[config.mk]
export PLATFORM = ihp-sg13g2
export DESIGN_NAME = hazard_dest_tracker
export DESIGN_NICKNAME = d
export VERILOG_FILES = /design/src/rtl/hazard_dest_tracker.sv
export SDC_FILE = /design/constraint.sdc
export NUM_CORES = 1
export LEC_CHECK = 0
export BUFFER_PORTS_ARGS = -buffer_cell sg13g2_buf_2
export CORE_MARGIN = 25
export CORE_UTILIZATION = 50
export CTS_BUF_LIST = sg13g2_buf_8
export DETAILED_ROUTE_END_ITERATION = 10
export PLACE_DENSITY = 0.94
export SLEW_MARGIN = 15
export SYNTH_ARGS = -nofsm -noshare
export SYNTH_HDL_FRONTEND = slang
export SYNTH_SLANG_ARGS = --single-unit
[constraint.sdc]
create_clock -name CLK -period 2.1 [get_ports CLK]
set_input_delay 0.42 -clock CLK [delete_from_list [all_inputs] [get_ports CLK]]
set_output_delay 0.42 -clock CLK [all_outputs]
set_load 0.005 [all_outputs]
[src/rtl/hazard_dest_tracker.sv]
// Tracks EX/MEM/WB destination registers and raises load-use stall/bubble controls.
// Latency: RD/VALID outputs are registered slot state; stall and enables are combinational from decode.
// Backpressure: HOLD freezes every slot; STALL_COUNT exists only with HAZARD_STALL_COUNT_EN.
module hazard_dest_tracker #(
    parameter int REG_ADDR_W = 5,
    parameter int CNT_W      = 32
) (
    input  logic                  CLK,
    input  logic                  RESET_N,
    input  logic [REG_ADDR_W-1:0] DEC_RD,
    input  logic                  DEC_REG_WRITE,
    input  logic                  DEC_MEM_READ,
    input  logic [REG_ADDR_W-1:0] DEC_RS1,
    input  logic [REG_ADDR_W-1:0] DEC_RS2,
    input  logic                  DEC_USES_RS1,
    input  logic                  DEC_USES_RS2,
    input  logic                  HOLD,
    input  logic                  FLUSH,
    output logic [REG_ADDR_W-1:0] RD_imm_old,
    output logic [REG_ADDR_W-1:0] RD_old_old,
    output logic [REG_ADDR_W-1:0] RD_wb,
    output logic                  VALID_imm_old,
    output logic                  VALID_old_old,
    output logic                  VALID_wb,
    output logic                  LOAD_USE_STALL,
    output logic                  PC_WRITE_EN,
    output logic                  IFID_WRITE_EN,
    output logic                  IDEX_BUBBLE,
    output logic [CNT_W-1:0]      STALL_COUNT
);

    typedef struct packed {
        logic [REG_ADDR_W-1:0] rd;
        logic                  wr;
        logic                  load;
    } slot_t;

    slot_t e_q, m_q, w_q;
    slot_t dec_slot;
    logic  e_vld, m_vld, w_vld;
    logic  load_use_stall;

    assign dec_slot = '{rd: DEC_RD, wr: DEC_REG_WRITE, load: DEC_MEM_READ};

    // A write to x0 is architecturally dead, so it never counts as live.
    assign e_vld = e_q.wr & (e_q.rd != '0);
    assign m_vld = m_q.wr & (m_q.rd != '0);
    assign w_vld = w_q.wr & (w_q.rd != '0);

    assign RD_imm_old    = e_vld ? e_q.rd : '0;
    assign RD_old_old    = m_vld ? m_q.rd : '0;
    assign RD_wb         = w_vld ? w_q.rd : '0;
    assign VALID_imm_old = e_vld;
    assign VALID_old_old = m_vld;
    assign VALID_wb      = w_vld;

    assign load_use_stall = ~FLUSH & e_q.load & e_vld &
                            ((DEC_USES_RS1 & (DEC_RS1 == e_q.rd)) |
                             (DEC_USES_RS2 & (DEC_RS2 == e_q.rd)));

    assign LOAD_USE_STALL = load_use_stall;
    assign PC_WRITE_EN    = ~(HOLD | load_use_stall);
    assign IFID_WRITE_EN  = ~(HOLD | load_use_stall);
    assign IDEX_BUBBLE    = ~HOLD & (FLUSH | load_use_stall);

    always_ff @(posedge CLK) begin
        if (!RESET_N) begin
            e_q <= '0;
            m_q <= '0;
            w_q <= '0;
        end else if (!HOLD) begin
            e_q <= (FLUSH | load_use_stall) ? slot_t'('0) : dec_slot;
            m_q <= e_q;
            w_q <= m_q;
        end
    end

`ifdef HAZARD_STALL_COUNT_EN
    logic [CNT_W-1:0] stall_cnt_q;

    // FLUSH already masks load_use_stall, so only HOLD needs gating here.
    always_ff @(posedge CLK) begin
        if (!RESET_N) begin
            stall_cnt_q <= '0;
        end else if (!HOLD && load_use_stall && (stall_cnt_q != '1)) begin
            stall_cnt_q <= stall_cnt_q + CNT_W'(1);
        end
    end

    assign STALL_COUNT = stall_cnt_q;
`else
    assign STALL_COUNT = '0;
`endif

endmodule

* Word-level counts from Yosys, hierarchy flattened
Cells that the tools add are included.
Word-level totals: flip-flop bits (word level) 19, bits in latches 0, memory bits (writable) 0, bits in read-only memories 0, bits of input ports 23, output and inout port bits 54, logic and storage cells 31, memories 0
Cells by class: add/subtract/negate cells 0, multipliers 0, div/mod/pow operators 0, magnitude comparators 0, equality and inequality tests 2, shifts and indexed selects 0, mux-type cells 4, bitwise gates (word level) 15, reductions and logical operators 3
Operator list (number):
- $mux 5 | 3
- $reduce_bool 5->1 | 3
- $eq 5x5->1 | 2
- $and 1x1->1 | 9
- $mux 7 | 1
- $not 1->1 | 3
- $or 1x1->1 | 3

* Logic depth before layout (Yosys ltp)
Gate-level depths: netlist of the first run.
depth in word-level cells 6, depth in mapped cells 6, depth with buffers taken out 5

* Worst setup path before layout of the first run
OpenSTA, ideal clock, no wires.
path kind in2out, start in DEC_RS2[1], end out PC_WRITE_EN, arrival 1.002 ns, data required time 1.680 ns, path slack 0.678 ns, cell stages on the path 6, buffers on the path 1, cells stage by stage xor2_1 -> nor4_2 -> a22oi_1 -> nor2_1 -> nor2_1 -> buf_1
On the way: cells in the longest elaborated chain, start to end 6
Ends and longest elaborated chain:
- start, declared | line 14 | input logic [REG_ADDR_W-1:0] DEC_RS2,
- $eq 5x5->1 | line 59 | (DEC_USES_RS2 & (DEC_RS2 == e_q.rd)));
- $and 1x1->1 | line 59
- $or 1x1->1 | line 58 | ((DEC_USES_RS1 & (DEC_RS1 == e_q.rd)) |
- $and 1x1->1 | line 57 | assign load_use_stall = ~FLUSH & e_q.load & e_vld &
- net LOAD_USE_STALL | line 25 | output logic LOAD_USE_STALL,
- $or 1x1->1
- $not 1->1
- end, declared | line 26 | output logic PC_WRITE_EN,
The timed path passes the listed nets, and every way through them passes these cells.

* Worst setup path after layout of the first run
start in DEC_RS2[1], end out IDEX_BUBBLE
On the way: cells in the longest elaborated chain, start to end 6
Ends and longest elaborated chain:
- $eq 5x5->1 | line 59
- $and 1x1->1 | line 59
- $or 1x1->1 | line 58
- $and 1x1->1 | line 57
- $or 1x1->1 | line 64 | assign IDEX_BUBBLE = ~HOLD & (FLUSH | load_use_stall);
- $and 1x1->1 | line 64
- end, declared | line 28 | output logic IDEX_BUBBLE,
No other way between the ends.

==> results of run 1 <==
## critical path, stage by stage
cell	delay [ns]
buf_2	0.07
xor2_1	0.11
nor4_2	0.16
a22oi_1	0.14
nor3_1	0.13
a21o_1	0.10
buf_2	0.08
## cell usage in the layout, fill, tap and decap left out, types with 3 or more instances in the layout
master     n
a22oi_1    8
and2_1    30
buf_1      4
buf_2     44
buf_8      5
dfrbpq_1  19
inv_1      4
mux2_1     9
nand2_1   17
nor2_1     3
nor4_1     3
o21ai_1    3
tiehi     19
tielo     32
xor2_1     8
## worst paths after layout
kind	end	slack [ns]	cells past startpoint	from
setup / recovery	IDEX_BUBBLE	0.49	7	DEC_RS2[1]
hold / removal	e_q[0]$_SDFFE_PN0N_	0.31	2	e_q[0]$_SDFFE_PN0N_
setup reg to reg	e_q[2]$_SDFFE_PN0N_	0.80	5	e_q[3]$_SDFFE_PN0N_
hold reg to reg	e_q[0]$_SDFFE_PN0N_	0.31	2	e_q[0]$_SDFFE_PN0N_
## power breakdown
group / internal (mW) / switching (mW) / total, mW
registers: 0.506 / 0.0105 / 0.516
logic: 0.0380 / 0.0432 / 0.0812
clock network: 0.176 / 0.0905 / 0.267
## cell type report
cell class,count,area share [%]
multi-input combinational,93,35.0
sequential,19,32.4
timing repair buffer,48,14.9
tie,51,12.9
clock buffer,5,4.10
inverter,3,0.568
clock inverter,1,0.189
## layer usage
layer   part of all wire, %  wire [µm]  up-vias
Metal4                 0.68         37        0
Metal2                   62       3380      399
Metal5                    0          0        -
Metal1                    -          -      568
Metal3                   37       2010        9
## flip-flops by register name, indices dropped and copies added, names as in the netlist
| name | flops |
|---|---|
| m_q | 6 |
| e_q | 7 |
| w_q | 6 |
## kinds of logic (layout without fill, tap and decap cells)
family,count (synthesis),count (layout),share of synthesized area [%]
other,2,51,0.645
and+or+nand+nor,60,60,24.1
buffers and inverters,40,57,13.3
DFF,19,19,41.3
xor gates and xnor gates,10,10,6.45
AOI/OAI and AO/OA,13,13,6.03
muxes,10,10,8.14
## cell usage after synthesis, drive strengths merged (2+ instances only)
cell type  number  area [µm²]
buf            37         283
a22oi           8        86.8
nand2b          2        18.1
inv             3        16.3
dfrbpq         19         931
xor2            8         116
and2           30         272
nor4            5        76.2
nand2          17         123
o21ai           3        27.2
nor2            3        21.8
xnor2           2        29.0
mux2           10         183
==> results.json, run 1 <==
{
  "io_buffers": 44,
  "chipHeight_um": 117,
  "ioPinCount": 77,
  "max-vdd-ir-drop_mv": 2.76,
  "yosysUniqueCellTypes": 23,
  "hpwl_um": 4720,
  "final.setup.tns_ns": 0,
  "cellLeakagePower_nw": 100,
  "nNetsFinal": 244,
  "drv_fanout": 0,
  "skew_ns": 0.00237,
  "synth_area_per_cell_um2": 14.6,
  "grt_overflow": 0,
  "worstPathRequired_ns": 1.68,
  "n_antenna_cell": 0,
  "place_area_um2": 2750,
  "antenna_found_initial": 0,
  "cp.arrival_ns": 1.19,
  "hold_viol_final": 0,
  "end_kind": "primary output",
  "finalSetupViolCount": 0,
  "place_congestion": 0.552,
  "dp_worst_setup_slack_ns": 0.486,
  "drc": 0,
  "fillers": 224,
  "vias": 976,
  "fin_util_pct": 67.6,
  "max_freq_mhz": 619,
  "tap_cells": 0,
  "track_usage_pct": 5.56,
  "clock_latency_ns": 0.14,
  "post_drt_wl_per_cell_um": 24.7,
  "slew_violations": 0,
  "syn-instance-count": 154,
  "fp.dieW_um": 117,
  "tightest_slew_ns": 0.367,
  "final-seq-area_um2": 931,
  "period_share_pct": 76.9,
  "synth_seq_cells": 19,
  "grt.busiest_layer": "Metal2",
  "metal3_usage_pct": 7.56,
  "clk_pin_slew_worst_paths_ns": 0.02,
  "first_pass_iters": 4,
  "coreArea_um2": 4260,
  "cts_buffers": 5,
  "htreeDepth": 2,
  "relSlewSlack_pct": 85.4,
  "multi_input_area_um2": 1010,
  "cts_root_buffer": "buf_8",
  "syn_area_um2": 2250,
  "grt_pass1_vias": 1094,
  "cts_sinks": 19,
  "grt_max_degree": 9,
  "drive_above_1_share_pct": 23.6,
  "postCtsSetupBuffers": 0,
  "start_kind": "primary input",
  "status": "complete, no violations",
  "drt_iter0_drc": 101,
  "post-place-cells": 214,
  "whs_ns": 0.312,
  "drt-total-wl_um": 5430,
  "fin_area_um2": 2880,
  "grt_util_metal2_pct": 15.7,
  "synthFlopType": "dfrbpq_1",
  "grt_pass1_wl_um": 8060,
  "powerDensity_nw_per_um2": 301,
  "ys_seq_area_share_pct": 41.3,
  "initial_core_util_pct": 52.9,
  "cts_tree": "done",
  "max_cap_violations": 0,
  "period_needed_ns": 1.61,
  "use_metal4_pct": 0,
  "yosysWarnings": 1,
  "via_per_inst": 4.44,
  "holdBufCountCts": 0,
  "rows": 17,
  "syn2layout_area_growth_pct": 27.7,
  "rsz0062_at_grt": "false",
  "crit_type": "primary input to primary output",
  "fp.dieArea_um2": 13700,
  "power_mw": 0.864,
  "layout_setup_ws_ns": 0.485,
  "antenna_left": 0,
  "final_cells": 220,
  "worst-path-max-fanout": 3,
  "cts_buffer_depth": 2,
  "cts_resized": 0,
  "hold_path_class": "flip-flop to flip-flop"
}
Note: power is estimated with default switching activity, not from simulation.
==> run 2, diff against run 1 <==
CORE_UTILIZATION = 47   (was 50)
PLACE_DENSITY = 0.89   (was 0.94)
clock period = 1.6 ns   (was 2.1 ns; I/O delays follow)
==> results.json, run 2 (synthesis results as in run 1) <==
{
  "hold_viol_final": 0,
  "clk_pin_slew_worst_paths_ns": 0.02,
  "rsz0062_at_grt": "false",
  "rows": 17,
  "final-seq-area_um2": 931,
  "syn2layout_area_growth_pct": 27.7,
  "end_kind": "primary output",
  "fin_util_pct": 65.2,
  "holdBufCountCts": 0,
  "tap_cells": 0,
  "final.setup.tns_ns": 0,
  "max_cap_violations": 0,
  "crit_start": "e_q[6]$_SDFFE_PN0N_",
  "coreArea_um2": 4410,
  "final_common_cell": "buf_2",
  "post_drt_wl_per_cell_um": 25.0,
  "fp.dieArea_um2": 14200,
  "rr_startpoint": "e_q[6]$_SDFFE_PN0N_",
  "reg2reg_to": "e_q[4]$_SDFFE_PN0N_",
  "tightest_slew_ns": 0.360,
  "grt_overflow": 0,
  "finalSetupViolCount": 0,
  "crit_type": "flip-flop to primary output",
  "multi_input_area_um2": 1010,
  "fin_area_um2": 2880,
  "grt_pass1_vias": 1044,
  "place_congestion": 0.568,
  "chipHeight_um": 119,
  "start_kind": "flip-flop",
  "regMostFlops": "e_q",
  "io_buffers": 44,
  "n_antenna_cell": 0,
  "drt_iter0_drc": 36,
  "first_pass_iters": 3,
  "cts_sinks": 19,
  "antenna_left": 0,
  "final_cells": 220,
  "cp.arrival_ns": 1.13,
  "rr_worst_depth": 5,
  "powerDensity_nw_per_um2": 396,
  "drt-total-wl_um": 5500,
  "status": "complete, no violations",
  "largest_reg_flops": 7,
  "period_share_pct": 90.8,
  "drive_above_1_share_pct": 23.6,
  "most-common-layout-cells": "buf_2 (44), tielo (32), and2_1 (30)",
  "skew_ns": 0.00198,
  "worst-path-max-fanout": 6,
  "slew_violations": 0,
  "fillers": 257,
  "vias": 974,
  "post-place-cells": 214,
  "hold_path_class": "flip-flop to flip-flop",
  "drv_fanout": 0,
  "hpwl_um": 4730,
  "ioPinCount": 77,
  "htreeDepth": 2,
  "cts_tree": "done",
  "clock_latency_ns": 0.14,
  "r2r_slack_ns": 0.24,
  "nNetsFinal": 244,
  "worstPathRequired_ns": 1.28,
  "period_needed_ns": 1.45,
  "grt_pass1_wl_um": 7860,
  "cts_buffers": 5,
  "cts_root_buffer": "buf_8",
  "postCtsSetupBuffers": 0,
  "drc": 0,
  "cts_buffer_depth": 2,
  "endpoint": "IFID_WRITE_EN",
  "track_usage_pct": 5.32,
  "reg_top3": "e_q x7, m_q x6, w_q x6",
  "cts_resized": 0,
  "fp.dieW_um": 119,
  "place_area_um2": 2750,
  "cellLeakagePower_nw": 105,
  "antenna_found_initial": 0,
  "initial_core_util_pct": 51.0,
  "whs_ns": 0.308,
  "max_freq_mhz": 689,
  "relSlewSlack_pct": 85.6,
  "max-vdd-ir-drop_mv": 3.65,
  "grt_max_degree": 9,
  "via_per_inst": 4.43
}
## run 2: cell counts in the layout (fill, tap and decap cells not counted)
Identical to the previous run, type by type.
## run 2: cell type report
class,count,area share (%)
Multi-Input combinational cell,93,35.0
Sequential cell,19,32.4
Tie cell,51,12.9
Inverter,3,0.568
Clock buffer,5,4.10
Timing Repair Buffer,48,14.9
Clock inverter,1,0.189
## run 2: how the worst min path moves through the flow
stage / from / to / slack (ns) / cells past startpoint
after floorplan: e_q[0]$_SDFFE_PN0N_ / e_q[0]$_SDFFE_PN0N_ / 0.28 / 2
after global placement: e_q[0]$_SDFFE_PN0N_ / e_q[0]$_SDFFE_PN0N_ / 0.30 / 2
after detailed placement: e_q[0]$_SDFFE_PN0N_ / e_q[0]$_SDFFE_PN0N_ / 0.30 / 2
after CTS: e_q[0]$_SDFFE_PN0N_ / e_q[0]$_SDFFE_PN0N_ / 0.31 / 2
after global routing: e_q[0]$_SDFFE_PN0N_ / e_q[0]$_SDFFE_PN0N_ / 0.33 / 2
final: e_q[0]$_SDFFE_PN0N_ / e_q[0]$_SDFFE_PN0N_ / 0.31 / 2
## run 2: where the power goes
part / total (mW) / switching, mW / internal (mW)
clock network: 0.355 / 0.124 / 0.232
logic: 0.107 / 0.0568 / 0.0499
registers: 0.678 / 0.0141 / 0.664
total: 1.14 / 0.194 / 0.945
## run 2: critical path, cell delays in order, from the launching register on
cell and delay [ns]:
dfrbpq_1 0.28, xor2_1 0.13, nor4_2 0.16, a22oi_1 0.13, nor2_1 0.12, nor2_1 0.07, buf_2 0.09
## run 2: metrics by stage
stage,worst slack [ns],total power [mW]
final,0.148,1.14
after floorplan,0.378,0.761
after detailed placement,0.189,0.784
after global placement,0.218,0.781
after global routing,0.0728,1.19
after CTS,0.141,1.14
## run 2: layer usage
layer	GRT usage, %	part of all wire (%)	routed length [µm]	up-vias
Metal5	0	0	0	-
Metal4	0	0.036	2	0
Metal3	8.10	41	2250	2
Metal2	13.9	59	3240	405
Metal1	-	-	-	567
==> run 3, diff against run 2 <==
--- a/config.mk
+++ b/config.mk
@@ -13,2 +13,3 @@
 export PLACE_DENSITY = 0.89
+export SETUP_SLACK_MARGIN = 0.4
 export SLEW_MARGIN = 15
==> constraint.sdc (replaced) <==
create_clock -name CLK -period 1.6 [get_ports CLK]
set_input_delay 0.24 -clock CLK [delete_from_list [all_inputs] [get_ports CLK]]
set_output_delay 0.24 -clock CLK [all_outputs]
set_load 0.005 [all_outputs]
==> results.json, run 3 (synthesis results as in run 1) <==
{
  "post_drt_wl_per_cell_um": 24.9,
  "chipHeight_um": 119,
  "rows": 17,
  "grt_max_degree": 9,
  "antenna_found_initial": 0,
  "cts_root_buffer": "buf_8",
  "hold_path_class": "primary input to flip-flop",
  "grt_pass1_wl_um": 8300,
  "antenna_left": 0,
  "cts_tree": "done",
  "syn2layout_area_growth_pct": 32.9,
  "hold_viol_final": 0,
  "fin_util_pct": 67.8,
  "r2r_slack_ns": 0.35,
  "grt_pass1_vias": 1085,
  "min_from": "DEC_MEM_READ",
  "io_buffers": 44,
  "crit_slowest_cell": "dfrbpq_2",
  "period_share_pct": 81.0,
  "reg2reg_to": "e_q[6]$_SDFFE_PN0N_",
  "finalSetupViolCount": 0,
  "rsz0062_at_grt": "true",
  "relSlewSlack_pct": 92.5,
  "max_cap_violations": 0,
  "ioPinCount": 77,
  "hold_path_depth": 3,
  "fp.dieArea_um2": 14200,
  "place_area_um2": 2750,
  "track_usage_pct": 5.60,
  "drive_above_1_share_pct": 27.8,
  "worst-path-max-fanout": 5,
  "fin_area_um2": 2990,
  "rr_worst_depth": 8,
  "place_congestion": 0.552,
  "htreeDepth": 2,
  "cts_buffer_depth": 2,
  "cts_buffers": 5,
  "hpwl_um": 4690,
  "end_kind": "primary output",
  "cp.arrival_ns": 1.06,
  "status": "complete, no violations",
  "rr_startpoint": "e_q[4]$_SDFFE_PN0N_",
  "crit_type": "flip-flop to primary output",
  "cts_sinks": 19,
  "grt_overflow": 0,
  "power_mw": 1.15,
  "metal3_usage_pct": 7.95,
  "grt_util_metal2_pct": 15.3,
  "cellLeakagePower_nw": 105,
  "hold_path_end": "e_q[0]$_SDFFE_PN0N_",
  "slew_violations": 0,
  "whs_ns": 0.274,
  "largest_reg_flops": 7,
  "max-vdd-ir-drop_mv": 1.28,
  "nNetsFinal": 254,
  "crit_chain": "xor2_1, nor4_2, a22oi_1, nor3_2, a21o_1, buf_2",
  "final.setup.tns_ns": 0,
  "drc": 0,
  "vias": 1064,
  "drt-total-wl_um": 5720,
  "drt_iter0_drc": 76,
  "regMostFlops": "e_q",
  "skew_ns": 0.00103,
  "fp.dieW_um": 119,
  "clk_pin_slew_worst_paths_ns": 0.02,
  "coreArea_um2": 4410,
  "n_antenna_cell": 0,
  "critical-path-max-stage-delay_ns": 0.21,
  "max_freq_mhz": 772,
  "worstPathRequired_ns": 1.36,
  "first_pass_iters": 4,
  "reg_top3": "e_q x7, m_q x6, w_q x6",
  "tightest_slew_ns": 0.188,
  "most-common-layout-cells": "buf_2 (45), tielo (32), and2_1 (30)",
  "final_common_cell": "buf_2",
  "initial_core_util_pct": 51.0,
  "drv_fanout": 0,
  "period_needed_ns": 1.30,
  "tap_cells": 0,
  "start_kind": "flip-flop",
  "use_metal4_pct": 0,
  "powerDensity_nw_per_um2": 383,
  "via_per_inst": 4.63,
  "clock_latency_ns": 0.14,
  "grt.busiest_layer": "Metal2"
}
-- run 3: metrics by stage --
step,worst slack (ns),cells
after global routing,0.243,230
after floorplan,0.530,203
after global placement,0.356,214
after CTS,0.326,229
after detailed placement,0.331,214
final,0.304,230
-- run 3: worst max-delay path: cells and delay by family (launching register included) --
kind	cells	cell delay (ns)
XOR/XNOR	1	0.11
buffers and inverters	1	0.08
AND/OR/NAND/NOR	2	0.26
AO/OA/AOI/OAI	2	0.25
flip-flops	1	0.21
-- run 3: how the worst max path moves through the flow --
stage / from / endpoint / slack (ns) / cells after the start
2_1_floorplan: DEC_RS2[1] / e_q[0]$_SDFFE_PN0N_ / 0.53 / 5
3_3_place_gp: DEC_RS2[1] / IDEX_BUBBLE / 0.36 / 7
3_5_place_dp: DEC_RS2[1] / e_q[6]$_SDFFE_PN0N_ / 0.33 / 6
4_1_cts: e_q[6]$_SDFFE_PN0N_ / IDEX_BUBBLE / 0.33 / 6
5_1_grt: e_q[2]$_SDFFE_PN0N_ / e_q[6]$_SDFFE_PN0N_ / 0.24 / 8
6_report: e_q[4]$_SDFFE_PN0N_ / IDEX_BUBBLE / 0.30 / 6
-- run 3: where the power goes --
group	total (mW)	switching (mW)	internal, mW
Combinational	0.116	0.0611	0.0545
Sequential	0.680	0.0135	0.667
Clock	0.351	0.120	0.231
Total	1.15	0.195	0.952
-- run 3: what timing repair did --
| action | 4_1_cts | 5_1_grt |
|---|---|---|
| resized for setup | 11 | 0 |
| pin swaps | 11 | 2 |
| endpoints found under the setup margin | 11 | 11 |
| hold buffers | 0 | 0 |
| endpoints found under the hold margin | 0 | 0 |
| setup buffers | 9 | 1 |
-- run 3: area by class of cell --
class	count	area, µm²
Sequential cell	19	942
Tie cell	51	370
Fill cell	229	1420
Clock inverter	1	5.44
Clock buffer	5	118
Multi-Input combinational cell	93	1040
Timing Repair Buffer	58	503
Inverter	3	16.3
-- run 3: routing by layer --
metal	part of all wire (%)	routed length, µm
Metal3	40	2310
Metal5	0	0
Metal4	1.7	96
Metal2	58	3310
